<file path="src/rtl/mips_pkg.sv">
// Shared MIPS pipeline definitions: datapath widths, ALU_Ctrl codes,
// ALUOp encodings, R-type funct codes and id_ctrl bit positions.
package mips_pkg;

    localparam int DATA_W = 32;
    localparam int REG_AW = 5;
    localparam int CTRL_W = 9;

    // ALU_Ctrl codes understood by the 32-bit ALU
    typedef enum logic [3:0] {
        ALU_AND = 4'b0000,
        ALU_OR  = 4'b0001,
        ALU_ADD = 4'b0010,
        ALU_SUB = 4'b0110,
        ALU_SLT = 4'b0111
    } alu_ctrl_e;

    // ALUOp field produced by the main decoder
    typedef enum logic [1:0] {
        ALUOP_ADD   = 2'b00,
        ALUOP_SUB   = 2'b01,
        ALUOP_FUNCT = 2'b10,
        ALUOP_OR    = 2'b11
    } aluop_e;

    // R-type funct codes that select a non-default ALU operation
    localparam logic [5:0] FUNCT_ADD = 6'b100000;
    localparam logic [5:0] FUNCT_SUB = 6'b100010;
    localparam logic [5:0] FUNCT_AND = 6'b100100;
    localparam logic [5:0] FUNCT_OR  = 6'b100101;
    localparam logic [5:0] FUNCT_SLT = 6'b101010;

    // id_ctrl = {alusrc, regdst, aluop[1:0], memread, memwrite, memtoreg, regwrite, spare}
    localparam int CTRL_ALUSRC   = 8;
    localparam int CTRL_REGDST   = 7;
    localparam int CTRL_ALUOP_HI = 6;
    localparam int CTRL_ALUOP_LO = 5;
    localparam int CTRL_MEMREAD  = 4;
    localparam int CTRL_MEMWRITE = 3;
    localparam int CTRL_MEMTOREG = 2;
    localparam int CTRL_REGWRITE = 1;
    localparam int CTRL_SPARE    = 0;

    // A later stage supplies an operand only if it writes a non-zero register
    // that matches the operand index; $zero must always read as the latched value.
    function automatic logic fwd_hit(input logic regwrite,
                                     input logic [REG_AW-1:0] rd,
                                     input logic [REG_AW-1:0] idx);
        return regwrite && (rd != '0) && (rd == idx);
    endfunction

endpackage

</file>
<file path="src/rtl/id_ex_stage_if.sv">
// Bundle of the ID/EX stage data, forwarding and EX-side signals.
// slave = the stage itself, master = whatever drives the ID side and consumes EX.
interface id_ex_stage_if;
    import mips_pkg::*;

    logic                stall;
    logic                flush;
    logic                id_valid;
    logic [DATA_W-1:0]   id_rs_data;
    logic [DATA_W-1:0]   id_rt_data;
    logic [DATA_W-1:0]   id_imm;
    logic [REG_AW-1:0]   id_rs;
    logic [REG_AW-1:0]   id_rt;
    logic [REG_AW-1:0]   id_rd;
    logic [CTRL_W-1:0]   id_ctrl;
    logic [5:0]          id_funct;
    logic                exmem_regwrite;
    logic [REG_AW-1:0]   exmem_rd;
    logic [DATA_W-1:0]   exmem_result;
    logic                memwb_regwrite;
    logic [REG_AW-1:0]   memwb_rd;
    logic [DATA_W-1:0]   memwb_result;
    logic [DATA_W-1:0]   alu_a;
    logic [DATA_W-1:0]   alu_b;
    logic [3:0]          alu_ctrl;
    logic [DATA_W-1:0]   ex_store_data;
    logic [REG_AW-1:0]   ex_dest;
    logic                ex_valid;
    logic [3:0]          ex_mem_ctrl;
    logic                load_use_stall;

    modport slave (
        input  stall, flush, id_valid, id_rs_data, id_rt_data, id_imm,
               id_rs, id_rt, id_rd, id_ctrl, id_funct,
               exmem_regwrite, exmem_rd, exmem_result,
               memwb_regwrite, memwb_rd, memwb_result,
        output alu_a, alu_b, alu_ctrl, ex_store_data, ex_dest,
               ex_valid, ex_mem_ctrl, load_use_stall
    );

    modport master (
        output stall, flush, id_valid, id_rs_data, id_rt_data, id_imm,
               id_rs, id_rt, id_rd, id_ctrl, id_funct,
               exmem_regwrite, exmem_rd, exmem_result,
               memwb_regwrite, memwb_rd, memwb_result,
        input  alu_a, alu_b, alu_ctrl, ex_store_data, ex_dest,
               ex_valid, ex_mem_ctrl, load_use_stall
    );

endinterface

</file>
<file path="src/rtl/id_ex_stage_alu_ctrl_dec.sv">
// ALU control decoder: turns the 2-bit ALUOp plus the funct field into the
// 4-bit ALU_Ctrl code. Unknown funct codes fall back to add.
module alu_ctrl_dec
    import mips_pkg::*;
(
    input  logic [1:0] aluop,
    input  logic [5:0] funct,
    output logic [3:0] alu_ctrl
);

    // Decode ALUOp first, then funct only for R-type instructions
    always_comb begin
        alu_ctrl = ALU_ADD;
        case (aluop)
            ALUOP_ADD: alu_ctrl = ALU_ADD;
            ALUOP_SUB: alu_ctrl = ALU_SUB;
            ALUOP_OR:  alu_ctrl = ALU_OR;
            ALUOP_FUNCT: begin
                case (funct)
                    FUNCT_ADD: alu_ctrl = ALU_ADD;
                    FUNCT_SUB: alu_ctrl = ALU_SUB;
                    FUNCT_AND: alu_ctrl = ALU_AND;
                    FUNCT_OR:  alu_ctrl = ALU_OR;
                    FUNCT_SLT: alu_ctrl = ALU_SLT;
                    default:   alu_ctrl = ALU_ADD;
                endcase
            end
            default: alu_ctrl = ALU_ADD;
        endcase
    end

endmodule

</file>
<file path="src/rtl/id_ex_stage.sv">
// ID/EX pipeline register plus operand selection for the ALU. Latches the
// decoded instruction, forwards from EX/MEM and MEM/WB, and inserts a single
// bubble when a load is immediately followed by a consumer of its result.
module id_ex_stage
    import mips_pkg::*;
(
    input  logic          clk,
    input  logic          reset,
    id_ex_stage_if.slave  bus
);

    logic                valid_q,   valid_d;
    logic [DATA_W-1:0]   rs_data_q, rs_data_d;
    logic [DATA_W-1:0]   rt_data_q, rt_data_d;
    logic [DATA_W-1:0]   imm_q,     imm_d;
    logic [REG_AW-1:0]   rs_q,      rs_d;
    logic [REG_AW-1:0]   rt_q,      rt_d;
    logic [REG_AW-1:0]   rd_q,      rd_d;
    logic [CTRL_W-1:0]   ctrl_q,    ctrl_d;
    logic [5:0]          funct_q,   funct_d;

    logic                load_use;
    logic [DATA_W-1:0]   fwd_rs;
    logic [DATA_W-1:0]   fwd_rt;
    logic                spare_unused;

    // The spare control bit carries no meaning and is never latched
    assign spare_unused = bus.id_ctrl[CTRL_SPARE];

    // A load in EX whose target is read by the instruction in ID cannot be
    // forwarded in time, so hold ID and let a bubble into EX instead
    assign load_use = valid_q && ctrl_q[CTRL_MEMREAD] && bus.id_valid &&
                      (rt_q != '0) &&
                      ((rt_q == bus.id_rs) || (rt_q == bus.id_rt));
    assign bus.load_use_stall = load_use;

    // Next register contents: flush beats stall, stall beats the load-use bubble
    always_comb begin
        valid_d   = valid_q;
        rs_data_d = rs_data_q;
        rt_data_d = rt_data_q;
        imm_d     = imm_q;
        rs_d      = rs_q;
        rt_d      = rt_q;
        rd_d      = rd_q;
        ctrl_d    = ctrl_q;
        funct_d   = funct_q;
        if (bus.flush || (!bus.stall && load_use)) begin
            valid_d   = 1'b0;
            rs_data_d = '0;
            rt_data_d = '0;
            imm_d     = '0;
            rs_d      = '0;
            rt_d      = '0;
            rd_d      = '0;
            ctrl_d    = '0;
            funct_d   = '0;
        end else if (!bus.stall) begin
            valid_d   = bus.id_valid;
            rs_data_d = bus.id_rs_data;
            rt_data_d = bus.id_rt_data;
            imm_d     = bus.id_imm;
            rs_d      = bus.id_rs;
            rt_d      = bus.id_rt;
            rd_d      = bus.id_rd;
            funct_d   = bus.id_funct;
            ctrl_d    = bus.id_valid ? {bus.id_ctrl[CTRL_W-1:1], 1'b0} : '0;
        end
    end

    // ID/EX pipeline register with asynchronous active-low clear
    always_ff @(posedge clk or negedge reset) begin
        if (!reset) begin
            valid_q   <= 1'b0;
            rs_data_q <= '0;
            rt_data_q <= '0;
            imm_q     <= '0;
            rs_q      <= '0;
            rt_q      <= '0;
            rd_q      <= '0;
            ctrl_q    <= '0;
            funct_q   <= '0;
        end else begin
            valid_q   <= valid_d;
            rs_data_q <= rs_data_d;
            rt_data_q <= rt_data_d;
            imm_q     <= imm_d;
            rs_q      <= rs_d;
            rt_q      <= rt_d;
            rd_q      <= rd_d;
            ctrl_q    <= ctrl_d;
            funct_q   <= funct_d;
        end
    end

    // Operand forwarding: the younger EX/MEM result wins over MEM/WB
    always_comb begin
        fwd_rs = rs_data_q;
        if (fwd_hit(bus.exmem_regwrite, bus.exmem_rd, rs_q)) begin
            fwd_rs = bus.exmem_result;
        end else if (fwd_hit(bus.memwb_regwrite, bus.memwb_rd, rs_q)) begin
            fwd_rs = bus.memwb_result;
        end
        fwd_rt = rt_data_q;
        if (fwd_hit(bus.exmem_regwrite, bus.exmem_rd, rt_q)) begin
            fwd_rt = bus.exmem_result;
        end else if (fwd_hit(bus.memwb_regwrite, bus.memwb_rd, rt_q)) begin
            fwd_rt = bus.memwb_result;
        end
    end

    assign bus.alu_a         = fwd_rs;
    assign bus.alu_b         = ctrl_q[CTRL_ALUSRC] ? imm_q : fwd_rt;
    assign bus.ex_store_data = fwd_rt;
    assign bus.ex_dest       = ctrl_q[CTRL_REGDST] ? rd_q : rt_q;
    assign bus.ex_valid      = valid_q;
    assign bus.ex_mem_ctrl   = ctrl_q[CTRL_MEMREAD:CTRL_REGWRITE];

    alu_ctrl_dec u_alu_ctrl_dec (
        .aluop    (ctrl_q[CTRL_ALUOP_HI:CTRL_ALUOP_LO]),
        .funct    (funct_q),
        .alu_ctrl (bus.alu_ctrl)
    );

endmodule

</file>
<file path="src/flat_wrapper.sv">
// flat-port wrapper written by rule: the top's interface ports become plain ports
module id_ex_stage_flat import mips_pkg::*;
  (clk, reset, bus_stall, bus_flush, bus_id_valid, bus_id_rs_data, bus_id_rt_data, bus_id_imm, bus_id_rs, bus_id_rt, bus_id_rd, bus_id_ctrl, bus_id_funct, bus_exmem_regwrite, bus_exmem_rd, bus_exmem_result, bus_memwb_regwrite, bus_memwb_rd, bus_memwb_result, bus_alu_a, bus_alu_b, bus_alu_ctrl, bus_ex_store_data, bus_ex_dest, bus_ex_valid, bus_ex_mem_ctrl, bus_load_use_stall);
  id_ex_stage_if bus_i ();
  input  logic clk;
  input  logic reset;
  input wire logic [$bits(bus_i.stall)-1:0] bus_stall;
  input wire logic [$bits(bus_i.flush)-1:0] bus_flush;
  input wire logic [$bits(bus_i.id_valid)-1:0] bus_id_valid;
  input wire logic [$bits(bus_i.id_rs_data)-1:0] bus_id_rs_data;
  input wire logic [$bits(bus_i.id_rt_data)-1:0] bus_id_rt_data;
  input wire logic [$bits(bus_i.id_imm)-1:0] bus_id_imm;
  input wire logic [$bits(bus_i.id_rs)-1:0] bus_id_rs;
  input wire logic [$bits(bus_i.id_rt)-1:0] bus_id_rt;
  input wire logic [$bits(bus_i.id_rd)-1:0] bus_id_rd;
  input wire logic [$bits(bus_i.id_ctrl)-1:0] bus_id_ctrl;
  input wire logic [$bits(bus_i.id_funct)-1:0] bus_id_funct;
  input wire logic [$bits(bus_i.exmem_regwrite)-1:0] bus_exmem_regwrite;
  input wire logic [$bits(bus_i.exmem_rd)-1:0] bus_exmem_rd;
  input wire logic [$bits(bus_i.exmem_result)-1:0] bus_exmem_result;
  input wire logic [$bits(bus_i.memwb_regwrite)-1:0] bus_memwb_regwrite;
  input wire logic [$bits(bus_i.memwb_rd)-1:0] bus_memwb_rd;
  input wire logic [$bits(bus_i.memwb_result)-1:0] bus_memwb_result;
  output wire logic [$bits(bus_i.alu_a)-1:0] bus_alu_a;
  output wire logic [$bits(bus_i.alu_b)-1:0] bus_alu_b;
  output wire logic [$bits(bus_i.alu_ctrl)-1:0] bus_alu_ctrl;
  output wire logic [$bits(bus_i.ex_store_data)-1:0] bus_ex_store_data;
  output wire logic [$bits(bus_i.ex_dest)-1:0] bus_ex_dest;
  output wire logic [$bits(bus_i.ex_valid)-1:0] bus_ex_valid;
  output wire logic [$bits(bus_i.ex_mem_ctrl)-1:0] bus_ex_mem_ctrl;
  output wire logic [$bits(bus_i.load_use_stall)-1:0] bus_load_use_stall;
  assign bus_i.stall = bus_stall;
  assign bus_i.flush = bus_flush;
  assign bus_i.id_valid = bus_id_valid;
  assign bus_i.id_rs_data = bus_id_rs_data;
  assign bus_i.id_rt_data = bus_id_rt_data;
  assign bus_i.id_imm = bus_id_imm;
  assign bus_i.id_rs = bus_id_rs;
  assign bus_i.id_rt = bus_id_rt;
  assign bus_i.id_rd = bus_id_rd;
  assign bus_i.id_ctrl = bus_id_ctrl;
  assign bus_i.id_funct = bus_id_funct;
  assign bus_i.exmem_regwrite = bus_exmem_regwrite;
  assign bus_i.exmem_rd = bus_exmem_rd;
  assign bus_i.exmem_result = bus_exmem_result;
  assign bus_i.memwb_regwrite = bus_memwb_regwrite;
  assign bus_i.memwb_rd = bus_memwb_rd;
  assign bus_i.memwb_result = bus_memwb_result;
  assign bus_alu_a = bus_i.alu_a;
  assign bus_alu_b = bus_i.alu_b;
  assign bus_alu_ctrl = bus_i.alu_ctrl;
  assign bus_ex_store_data = bus_i.ex_store_data;
  assign bus_ex_dest = bus_i.ex_dest;
  assign bus_ex_valid = bus_i.ex_valid;
  assign bus_ex_mem_ctrl = bus_i.ex_mem_ctrl;
  assign bus_load_use_stall = bus_i.load_use_stall;
  id_ex_stage u_core (.clk(clk), .reset(reset), .bus(bus_i));
endmodule
</file>
<file path="config.mk">
export PLATFORM = ihp-sg13g2
export DESIGN_NAME = id_ex_stage_flat
export DESIGN_NICKNAME = d
export VERILOG_FILES = /design/src/rtl/mips_pkg.sv /design/src/rtl/id_ex_stage_if.sv /design/src/rtl/id_ex_stage_alu_ctrl_dec.sv /design/src/rtl/id_ex_stage.sv /design/src/flat_wrapper.sv
export SDC_FILE = /design/constraint.sdc
export NUM_CORES = 1
export LEC_CHECK = 0
export BUFFER_PORTS_ARGS = -buffer_cell sg13g2_buf_2
export CAP_MARGIN = 20
export CORE_ASPECT_RATIO = 1.1
export CORE_MARGIN = 20
export CORE_UTILIZATION = 45
export CTS_CLUSTER_SIZE = 7
export DETAILED_ROUTE_END_ITERATION = 6
export PLACE_DENSITY = 0.73
export SYNTH_ARGS = -nofsm -noshare
export SYNTH_HDL_FRONTEND = slang
export SYNTH_SLANG_ARGS = --single-unit
</file>
<file path="constraint.sdc">
create_clock -name clk -period 1.4 [get_ports clk]
set_input_delay 0.07 -clock clk [delete_from_list [all_inputs] [get_ports clk]]
set_output_delay 0.07 -clock clk [all_outputs]
set_load 0.005 [all_outputs]
</file>
# Word-level counts from Yosys, hierarchy flattened
# Index checks and enable logic that the tools add are counted.
[word_totals] regBits=127 inputBits=207 out_inout_bits=111
[classes] n_eq_ne=14 muxes=27 n_reduce_logical=18
[ops] operator="$mux W32" n=11
[ops] operator="$mux W5" n=7
[ops] operator="$eq A5 B5 Y1" n=6
[ops] operator="$mux W9" n=3
[ops] operator="$eq A6 B6 Y1 const B" n=4
[ops] operator="$pmux W4 S4" n=1
[ops] operator="$reduce_bool A5 Y1" n=3
[ops] operator="$mux W6" n=2
[ops] operator="$pmux W3 S4" n=1
[ops] operator="$logic_and A1 B1 Y1" n=11
[ops] operator="$eq A2 B2 Y1 const B" n=2
[ops] operator="$eq A2 B1 Y1 const B" n=1
[ops] operator="$logic_not A2 Y1" n=1
[ops] operator="$logic_or A1 B1 Y1" n=2
[ops] operator="$mux W1" n=2
[ops] operator="$ne A2 B1 Y1 const B" n=1
[ops] operator="$logic_not A1 Y1" n=1

# Longest topological paths before layout
# Gate-level depths: netlist of the first run.
[depth] ltp_word=7 ltp_mapped=10

# By module
# A second synthesis of the first run with hierarchy kept.
[unflattened] cells_unflattened=1007 hier_area_um2=15321.8
[by_module_without_submodules] mod="id_ex_stage" n_inst=1 cells_per_inst=990 area_per_inst_um2=15167.6 seq_area_each_um2=6172.6
[by_module_without_submodules] mod="alu_ctrl_dec" n_inst=1 cells_per_inst=17 area_per_inst_um2=154.2 seq_area_each_um2=0.0

# Least setup slack after synthesis of the first run
# Ideal clock, no wire load.
[synth_path] path_kind="register to output" startpoint="register u_core.rt_q[1]" endpoint="output port bus_alu_b[0]" t_arrival_ps=1266 required_ps=1330 path_slack_ps=64 stages_incl_launch_ff=9 cell_sequence="dfrbpq_1 > buf_16 > xor2_1 > nor4_2 > and2_1 > buf_8 > buf_16 > a221oi_1 > o21ai_1"
[synth_between] elab_chain_cells=5
[synth_lines] item="start, declared" line="id_ex_stage.sv:17" source="logic [REG_AW-1:0] rt_q, rt_d;"
[synth_lines] item="start signal, assigned" line="id_ex_stage.sv:89" source="rt_q <= rt_d;"
[synth_lines] item="$eq A5 B5 Y1" line="mips_pkg.sv:49" source="return regwrite && (rd != '0) && (rd == idx);"
[synth_lines] item="$logic_and A1 B1 Y1" line="mips_pkg.sv:49"
[synth_lines] item="$mux W32" line="id_ex_stage.sv:107" source="end else if (fwd_hit(bus.memwb_regwrite, bus.memwb_rd, rt_q)) begin"
[synth_lines] item="$mux W32 *" line="id_ex_stage.sv:105" source="if (fwd_hit(bus.exmem_regwrite, bus.exmem_rd, rt_q)) begin"
[synth_lines] item="$mux W32 *" line="id_ex_stage.sv:113" source="assign bus.alu_b = ctrl_q[CTRL_ALUSRC] ? imm_q : fwd_rt;"
[synth_lines] item="end, declared" line="flat_wrapper.sv:25" source="output wire logic [$bits(bus_i.alu_b)-1:0] bus_alu_b;"
# Mark *: on every way between the ends. The rest lies on a longest branch, timed or not.

# Worst setup path in the final report of the first run
[layout_path] startpoint="register u_core.rt_q[2]" endpoint="output port bus_ex_store_data[18]"
[layout_between] elab_chain_cells=4
[layout_lines] item="$eq A5 B5 Y1" line="mips_pkg.sv:49"
[layout_lines] item="$logic_and A1 B1 Y1" line="mips_pkg.sv:49"
[layout_lines] item="$mux W32" line="id_ex_stage.sv:107"
[layout_lines] item="$mux W32 *" line="id_ex_stage.sv:105"
[layout_lines] item="end, declared" line="flat_wrapper.sv:27" source="output wire logic [$bits(bus_i.ex_store_data)-1:0] bus_ex_store_data;"
# Marks and branches as above.

==> impl_metrics.ini, run 1 <==
[run_status]
status = finished, violations left
violations = fanout limit, setup timing

[detailed_routing]
first_pass_iters = 5
route.detailed.drc = 0
antenna_left = 0
vias = 9883
wl_per_cell_um = 30.75
routed_wirelength_mm = 49.69
via_per_inst = 6.116
drtIter0Drc = 711

[logic_synthesis]
yosysSeqAreaShare_pct = 41.47
ys_warn_count = 1
synth_top_area_cell = dfrbpq_1
netlist_instances = 1012
avgSynthCellArea_um2 = 14.71
syn_nets = 1219
synthesis.area_um2 = 14880
ys_types = 32
ys_top_cells_by_area = dfrbpq_1, nand2_1, o21ai_1
netlist.area_leader.share_pct = 41.47
ys_seq_elements = 126

[sta]
fin_ws_ns = -0.3792
setup_viol = 97
fin_crit_sh_pct = 127.1
holdWs_ns = 0.09698
drv_fanout = 1
slew_headroom_pct = 86.55
max_freq_ghz = 0.5621
report.final.hold_viol_count = 0
finalSetupTns_ns = -23.48
report.final.slew_viol_count = 0
tightest_slew_ns = 0.3374
finalCriticalPeriod_ns = 1.779
rsz0062_at_grt = true
fin_skew_ns = 0.005546

[critical_path]
reg2reg_from = u_core.rt_q[2]$_DFFE_PN0P_
required_ns = 1.33
crit_path_start = u_core.rt_q[2]$_DFFE_PN0P_
slowest_delay_ns = 0.25
cp_cell_sequence = xor2_1 > nor4_2 > buf_2 > and2_2 > buf_8 > buf_16 > a221oi_1 > a21oi_1 > buf_2
path_common_cell = buf_2
crit_type = register to primary output
rr_worst_depth = 10
crit_buf_inv = 4
cp_num_cells = 9
r2r_end = u_core.rs_data_q[7]$_DFFE_PN0P_
ff2ff_setup_slack_ns = 0.01
path_delay_family = buffers and inverters
arrival_ns = 1.71
path_max_fanout = 8
endpoint_kind = primary output
cp-start-kind = register
cpMaxStageDelayCell = a221oi_1

[pwr]
power.density_nw_per_um2 = 500.5
peakVddDrop_mv = 9.677
p_leak_uw = 0.7996

[final_layout]
register_area_um2 = 6187
synthToLayoutAreaGrowth_pct = 54.05
multiInputGateArea_um2 = 7169
fillCellCount = 1430
diodes = 0
fin_area_um2 = 22930
nNetsFinal = 1823
drive_above_1_share_pct = 30.01
fin_cells = 1616

[floorplanning]
die_area_um2 = 49240
rows = 49
initial_utilization_pct = 46.50
coreArea_um2 = 32010
die_w_um = 213.4
tap_cells = 0
die_h_um = 230.7
pin_count = 318

[placed_design]
gp_congestion = 0.5835
port_buffers = 315
placed_cells = 1408
placed_area_um2 = 18360
dp_hpwl_mm = 36.97

[grt]
overflow = 0
first_global_vias = 9789
grt_max_degree = 17
antenna_found_initial = 0
grt_first_pass_wirelength_mm = 72.33
grt_usage_pct = 12.93

[cts]
h-tree-depth = 5
root_buffer = buf_8
path_clk_slew_ns = 0.02
clk_latency_ns = 0.37
cts_buffers = 49
cts_buffer_depth = 3
cts_tree = done
cts_sinks = 126

[hold_path]
min_path_type = input pin to async pin

[flow_run]
cap_violations = 0
[cell type report]
cell class / count / area share (%)
clock inverters: 2 / 0.04748
flip-flops and latches: 126 / 26.98
repair buffers: 649 / 33.43
tie cells: 1 / 0.03165
inverters: 71 / 1.686
multi-input cells: 718 / 31.27
clock buffers: 49 / 6.560
[stage by stage]
step	utilization, %	setup WS (ns)	total power (µW)
final	71.64	-0.3792	11480
after global routing	71.64	-0.4532	11790
after CTS	70.82	-0.3197	11430
after detailed placement	57.35	-0.06668	6387
after global placement	57.35	-0.008948	6357
after floorplan	-	0.06369	5758
[metal layers]
layer | up-vias | wire length, µm | global-route usage, %
Metal1 | 4717 | - | -
Metal2 | 4681 | 25170 | 33.11
Metal3 | 483 | 21010 | 19.16
Metal4 | 2 | 3505 | 0.9815
Metal5 | - | 5 | 0
[cells in the mapped netlist]
library cell     n
a21o_1           2
a21oi_1         69
a221oi_1        32
a22oi_1          6
and2_1           4
and4_1           1
buf_1           55
buf_16           4
buf_2            7
buf_4            9
buf_8           17
dfrbpq_1       126
dlygate4sd1_1    2
dlygate4sd2_1    2
inv_1           71
mux2_1          70
mux2_2           1
nand2_1        272
nand2b_1         2
nand3_1          1
nand3b_1         9
nand4_1          3
nor2_1           4
nor2b_1         11
nor3_1           4
nor4_1           6
nor4_2           2
o21ai_1        189
or2_1            2
tielo            1
xnor2_1          7
xor2_1          21
[flip-flops by register name, indices dropped and copies added, names as in the netlist]
signal,cells
u_core.bus.ex_valid,1
u_core.ctrl_q,8
u_core.funct_q,6
u_core.imm_q,32
u_core.rd_q,5
u_core.rs_data_q,32
u_core.rs_q,5
u_core.rt_data_q,32
u_core.rt_q,5
[repair_timing]
action | CTS | global route
setup buffers | 16 | 15
pin swaps | 61 | 26
hold endpoints to repair | 126 | 0
setup endpoints to repair | 98 | 184
hold buffers | 128 | 0
resized for setup | 68 | 25
[power by group]
part	switching (µW)	internal [µW]
registers	80.4	5110
clock network	1380	3390
logic	700	819
total	2160	9310
[cells by family after synthesis]
logic type,Yosys count,share of synthesized area (%)
compound gates,298,19.46
xor+xnor,28,2.731
buf+inv,167,10.89
flops,126,41.47
mux,71,8.668
other cells,1,0.04876
simple gates,321,16.74
[placed cells by master, fill, tap and decap left out, types with 8 or more instances in the layout]
cell	count
xor2_1	21
dfrbpq_2	8
a21oi_1	62
buf_1	111
nand2_1	271
mux2_1	70
inv_1	73
o21ai_1	189
buf_16	28
dlygate4sd3_1	128
buf_8	70
nor2b_1	11
dfrbpq_1	118
buf_2	347
buf_4	14
nand3b_1	9
a221oi_1	32
[worst max path at each step]
stage                                        to  slack, ns
after floorplan                    bus_alu_b[0]       0.06
after global placement             bus_alu_b[6]     -0.009
after detailed placement          bus_alu_b[24]      -0.07
after CTS                         bus_alu_b[23]      -0.32
after global routing      bus_ex_store_data[18]      -0.45
final                     bus_ex_store_data[18]      -0.38
Note: power is estimated with default switching activity, not from simulation.
==> inputs of run 2 (changes only) <==
- CORE_UTILIZATION: 45 -> 47
- PLACE_DENSITY: 0.73 -> 0.76
==> impl_metrics.ini, run 2 (synthesis results as in run 1) <==
[sta]
report.final.hold_viol_count = 0
drv_fanout = 1
fin_crit_sh_pct = 135.2
fin_skew_ns = 0.007277
rsz0062_at_grt = true
report.final.slew_viol_count = 0
tightest_slew_ns = 0.3023
slew_headroom_pct = 87.94
fin_ws_ns = -0.4933
max_freq_ghz = 0.5282
finalCriticalPeriod_ns = 1.893
setup_viol = 98

[cts]
cts_buffer_depth = 3
clk_latency_ns = 0.37
root_buffer = buf_8
cts_sinks = 126
cts_buffers = 49
h-tree-depth = 5
path_clk_slew_ns = 0.02
cts_tree = done

[detailed_routing]
dr_wl_metal3_mm = 21.48
antenna_left = 0
vias = 10488
first_pass_iters = 5
wl_per_cell_um = 33.25
wl_metal2_mm = 26.81
metal4_length_mm = 5.685
drtIter0Drc = 904
route.detailed.drc = 0
routed_wirelength_mm = 53.99
via_per_inst = 6.458

[critical_path]
rr_worst_depth = 12
endpoint_kind = primary output
slowest_delay_ns = 0.22
path_max_fanout = 8
cp_num_cells = 9
crit_type = register to primary output
arrival_ns = 1.82
required_ns = 1.33
cpMaxStageDelayCell = a221oi_1
path_delay_family = compound AO/OA/AOI/OAI gates
cp-start-kind = register
crit_buf_inv = 4
path_common_cell = buf_8
cp_cell_sequence = buf_1 > xor2_1 > nor4_2 > buf_8 > buf_8 > a21oi_1 > a221oi_1 > o21ai_1 > buf_2

[run_status]
status = finished, violations left
violations = fanout limit, setup timing

[final_layout]
final_core_util_pct = 76.13
fillCellCount = 1177
final_common_cell = buf_2
diodes = 0
reg_top3 = u_core.imm_q (32), u_core.rs_data_q (32), u_core.rt_data_q (32)
register_area_um2 = 6189
multiInputGateArea_um2 = 7254
nNetsFinal = 1831
synthToLayoutAreaGrowth_pct = 57.25
final_cell_mix = buf_2, nand2_1, o21ai_1
drive_above_1_share_pct = 31.71

[floorplanning]
pin_count = 318
tap_cells = 0
coreArea_um2 = 30740
die_area_um2 = 47520
die_w_um = 209.7
initial_utilization_pct = 48.41
rows = 48
die_h_um = 226.6

[grt]
antenna_found_initial = 0
grt_max_degree = 17
overflow = 0
grt_first_pass_wirelength_mm = 73.84
grt_usage_pct = 13.79
first_global_vias = 9937

[pwr]
peakVddDrop_mv = 13.13
power.density_nw_per_um2 = 495.2
p_leak_uw = 0.7314
total_power_uw = 11590

[placed_design]
port_buffers = 315
dp_hpwl_mm = 36.73
gp_congestion = 0.6449

[hold_path]
min_path_type = input pin to async pin

[flow_run]
cap_violations = 0
==> run 2: area by class of cell <==
cell class | instances | share of cell area [%]
clock inverters | 2 | 0.04652
flip-flops and latches | 126 | 26.44
multi-input cells | 718 | 30.99
clock buffers | 49 | 6.427
tie cells | 1 | 0.03101
inverters | 71 | 1.651
repair buffers | 657 | 34.41
==> run 2: repair_timing <==
| item | CTS | global route |
|---|---|---|
| hold buffers | 128 | 0 |
| resized for setup | 79 | 80 |
| pin swaps | 43 | 92 |
| hold endpoints to repair | 126 | 0 |
| setup endpoints to repair | 97 | 177 |
| setup buffers | 18 | 32 |
==> run 2: power breakdown <==
group	total, µW	internal [µW]	switching, µW
clock network	4780	3390	1390
registers	5190	5110	80.7
logic	1620	861	763
==> run 2: worst register-to-register path, stage by stage (launching register included) <==
cell,delay (ns)
dfrbpq_2,0.20
buf_8,0.08
buf_1,0.08
buf_8,0.08
xor2_1,0.12
nor3_2,0.05
a22oi_1,0.14
nor2_2,0.07
buf_8,0.09
buf_16,0.08
buf_16,0.08
buf_8,0.08
o21ai_1,0.11
==> run 2: through the flow <==
stage	area [µm²]	TNS (ns)	hold WS [ns]	setup slack, ns	std cells
2_1_floorplan	14880	0	0.1670	0.06369	1012
3_3_place_gp	18290	-0.3540	0.2195	-0.03469	1400
3_5_place_dp	18290	-0.9882	0.2217	-0.06069	1400
4_1_cts	22540	-26.94	0.08230	-0.3246	1594
5_1_grt	23400	-43.55	0.09873	-0.5446	1624
6_report	23400	-30.14	0.1084	-0.4933	1624
==> run 2: final timing paths <==
check | startpoint | to | slack, ns
max | u_core.rt_q[4]$_DFFE_PN0P_ | bus_alu_b[16] | -0.49
min in group clk | bus_flush | u_core.bus.ex_valid$_DFFE_PN0P_ | 0.22
min reg2reg | u_core.imm_q[8]$_DFFE_PN0P_ | u_core.imm_q[8]$_DFFE_PN0P_ | 0.28
max in group asynchronous | reset | u_core.ctrl_q[1]$_DFFE_PN0P_ | 0.89
min | reset | u_core.imm_q[29]$_DFFE_PN0P_ | 0.11
max reg2reg | u_core.rt_q[4]$_DFFE_PN0P_ | u_core.imm_q[4]$_DFFE_PN0P_ | -0.01
==> run 2: metal layers <==
metal   part of all wire [%]  GRT usage (%)
Metal5                 0.037              0
Metal4                    11          2.246
Metal3                    40          19.89
Metal2                    50          35.10
==> inputs of run 3 (changes only) <==
- CORE_UTILIZATION: 47 -> 53
- PLACE_DENSITY: 0.76 -> 0.82
- clock period: 1.4 -> 2.15 ns (I/O delays scaled with it)
==> impl_metrics.ini, run 3 (synthesis results as in run 1) <==
[sta]
fin_ws_ns = 0.1183
drv_fanout = 1
max_freq_ghz = 0.4922
report.final.slew_viol_count = 0
rsz0062_at_grt = false
slew_headroom_pct = 83.72
setup_viol = 0
holdWs_ns = 0.02423
finalSetupTns_ns = 0
report.final.hold_viol_count = 0
tightest_slew_ns = 0.4083
fin_skew_ns = 0.01131
fin_crit_sh_pct = 94.50
finalCriticalPeriod_ns = 2.032

[critical_path]
path_max_fanout = 8
crit_type = register to primary output
cp_cell_sequence = xor2_1 > nor4_2 > buf_1 > and2_2 > buf_1 > a221oi_1 > o21ai_1 > buf_2
r2r_end = u_core.ctrl_q[7]$_DFFE_PN0P_
path_common_cell = buf_1
crit_path_start = u_core.rt_q[4]$_DFFE_PN0P_
critical_path.endpoint = bus_alu_b[19]
slowest_delay_ns = 0.26
rr_worst_depth = 8
reg2reg_from = u_core.rt_q[3]$_DFFE_PN0P_
endpoint_kind = primary output
cp-start-kind = register
arrival_ns = 1.92
cpMaxStageDelayCell = dfrbpq_2
required_ns = 2.04
ff2ff_setup_slack_ns = 0.30

[cts]
path_clk_slew_ns = 0.02
h-tree-depth = 5
cts_buffers = 49
cts_sinks = 126
root_buffer = buf_8
cts_buffer_depth = 3
cts_tree = done
clk_latency_ns = 0.37

[placed_design]
gp_congestion = 0.5890
dp_hpwl_mm = 35.33
pre_cts_ws_ns = 0.2737
port_buffers = 315
placed_area_um2 = 17620

[floorplanning]
rows = 45
initial_utilization_pct = 54.91
die_h_um = 215.8
die_area_um2 = 43100
tap_cells = 0
pin_count = 318
coreArea_um2 = 27110
die_w_um = 199.8

[detailed_routing]
drtIter0Drc = 711
antenna_left = 0
wl_metal2_mm = 24.54
metal4_length_mm = 4.155
wl_per_cell_um = 31.42
route.detailed.drc = 0
first_pass_iters = 4
routed_wirelength_mm = 48.90
dr_wl_metal3_mm = 20.12
via_per_inst = 6.322
vias = 9837

[hold_path]
min_path_type = input pin to register

[grt]
grt.busiest_layer = Metal2
gr-usage-metal2_pct = 38.14
grtUsagemetal4_pct = 1.719
grt_usage_pct = 14.57
first_global_vias = 9428
metal3_usage_pct = 20.63
grt_first_pass_wirelength_mm = 70.84
grt_max_degree = 17
overflow = 0
antenna_found_initial = 0

[final_layout]
reg_top3 = u_core.imm_q (32), u_core.rs_data_q (32), u_core.rt_data_q (32)
nNetsFinal = 1763
final_cell_mix = buf_2, nand2_1, o21ai_1
synthToLayoutAreaGrowth_pct = 42.42
fillCellCount = 1079
drive_above_1_share_pct = 25.45
diodes = 0
final_common_cell = buf_2
fin_area_um2 = 21200

[run_status]
violations = fanout limit
status = finished, violations left

[pwr]
total_power_uw = 7400
peakVddDrop_mv = 9.529
power.density_nw_per_um2 = 349.1
p_leak_uw = 0.5708

[flow_run]
cap_violations = 0
[run 3: cell types whose count changed in the layout (fill, tap and decap cells not counted), sizes merged]
cell and delta:
buf -62, dlygate4sd3 -6
[run 3: where the power goes]
| part | total [µW] | switching (µW) | internal [µW] |
|---|---|---|---|
| combinational | 906 | 436 | 470 |
| clock | 3110 | 908 | 2200 |
| sequential | 3380 | 57.6 | 3320 |
| total | 7400 | 1400 | 6000 |
[run 3: layout make-up]
cell class / count / area [µm²] / share of cell area, %
tie: 1 / 7.258 / 0.03424
clock buffer: 49 / 1504 / 7.096
timing repair buffer: 589 / 6018 / 28.39
inverter: 71 / 386.5 / 1.823
sequential: 126 / 6180 / 29.15
multi-input combinational: 718 / 7091 / 33.45
clock inverter: 2 / 10.89 / 0.05136
[run 3: what timing repair did]
action                     4_1_cts  5_1_grt
setup buffers                    3        3
hold buffers                   122        0
hold endpoints to repair       122        0
resized for setup                1       11
setup endpoints to repair       44       58
pin swaps                        1        1
[run 3: worst max-delay path: cells and delay by family (launching register included)]
kind,cells,cell delay (ns)
and+or+nand+nor,2,0.38
xor gates and xnor gates,1,0.15
buffers and inverters,3,0.43
DFF,1,0.26
AOI/OAI and AO/OA,2,0.34
[run 3: worst min path at each step]
| stage | start | depth (start not counted) | endpoint | slack [ns] |
|---|---|---|---|---|
| after floorplan | reset | 0 | u_core.bus.ex_valid$_DFFE_PN0P_ | 0.20 |
| after global placement | u_core.imm_q[3]$_DFFE_PN0P_ | 2 | u_core.imm_q[3]$_DFFE_PN0P_ | 0.27 |
| after detailed placement | bus_flush | 2 | u_core.bus.ex_valid$_DFFE_PN0P_ | 0.28 |
| after CTS | bus_id_rt[4] | 4 | u_core.rt_q[4]$_DFFE_PN0P_ | 0.0003 |
| after global routing | bus_id_rt[4] | 4 | u_core.rt_q[4]$_DFFE_PN0P_ | 0.03 |
| final | bus_id_rt[4] | 4 | u_core.rt_q[4]$_DFFE_PN0P_ | 0.02 |
[run 3: metrics by stage]
stage | utilization [%] | cells
2_1_floorplan | - | 1012
3_3_place_gp | 65.00 | 1377
3_5_place_dp | 65.00 | 1377
4_1_cts | 78.03 | 1553
5_1_grt | 78.20 | 1556
6_report | 78.20 | 1556
[run 3: metal layers]
metal	vias up	share of wire [%]
Metal2	4620	50
Metal5	-	0.16
Metal1	4588	-
Metal3	616	41
Metal4	13	8.5
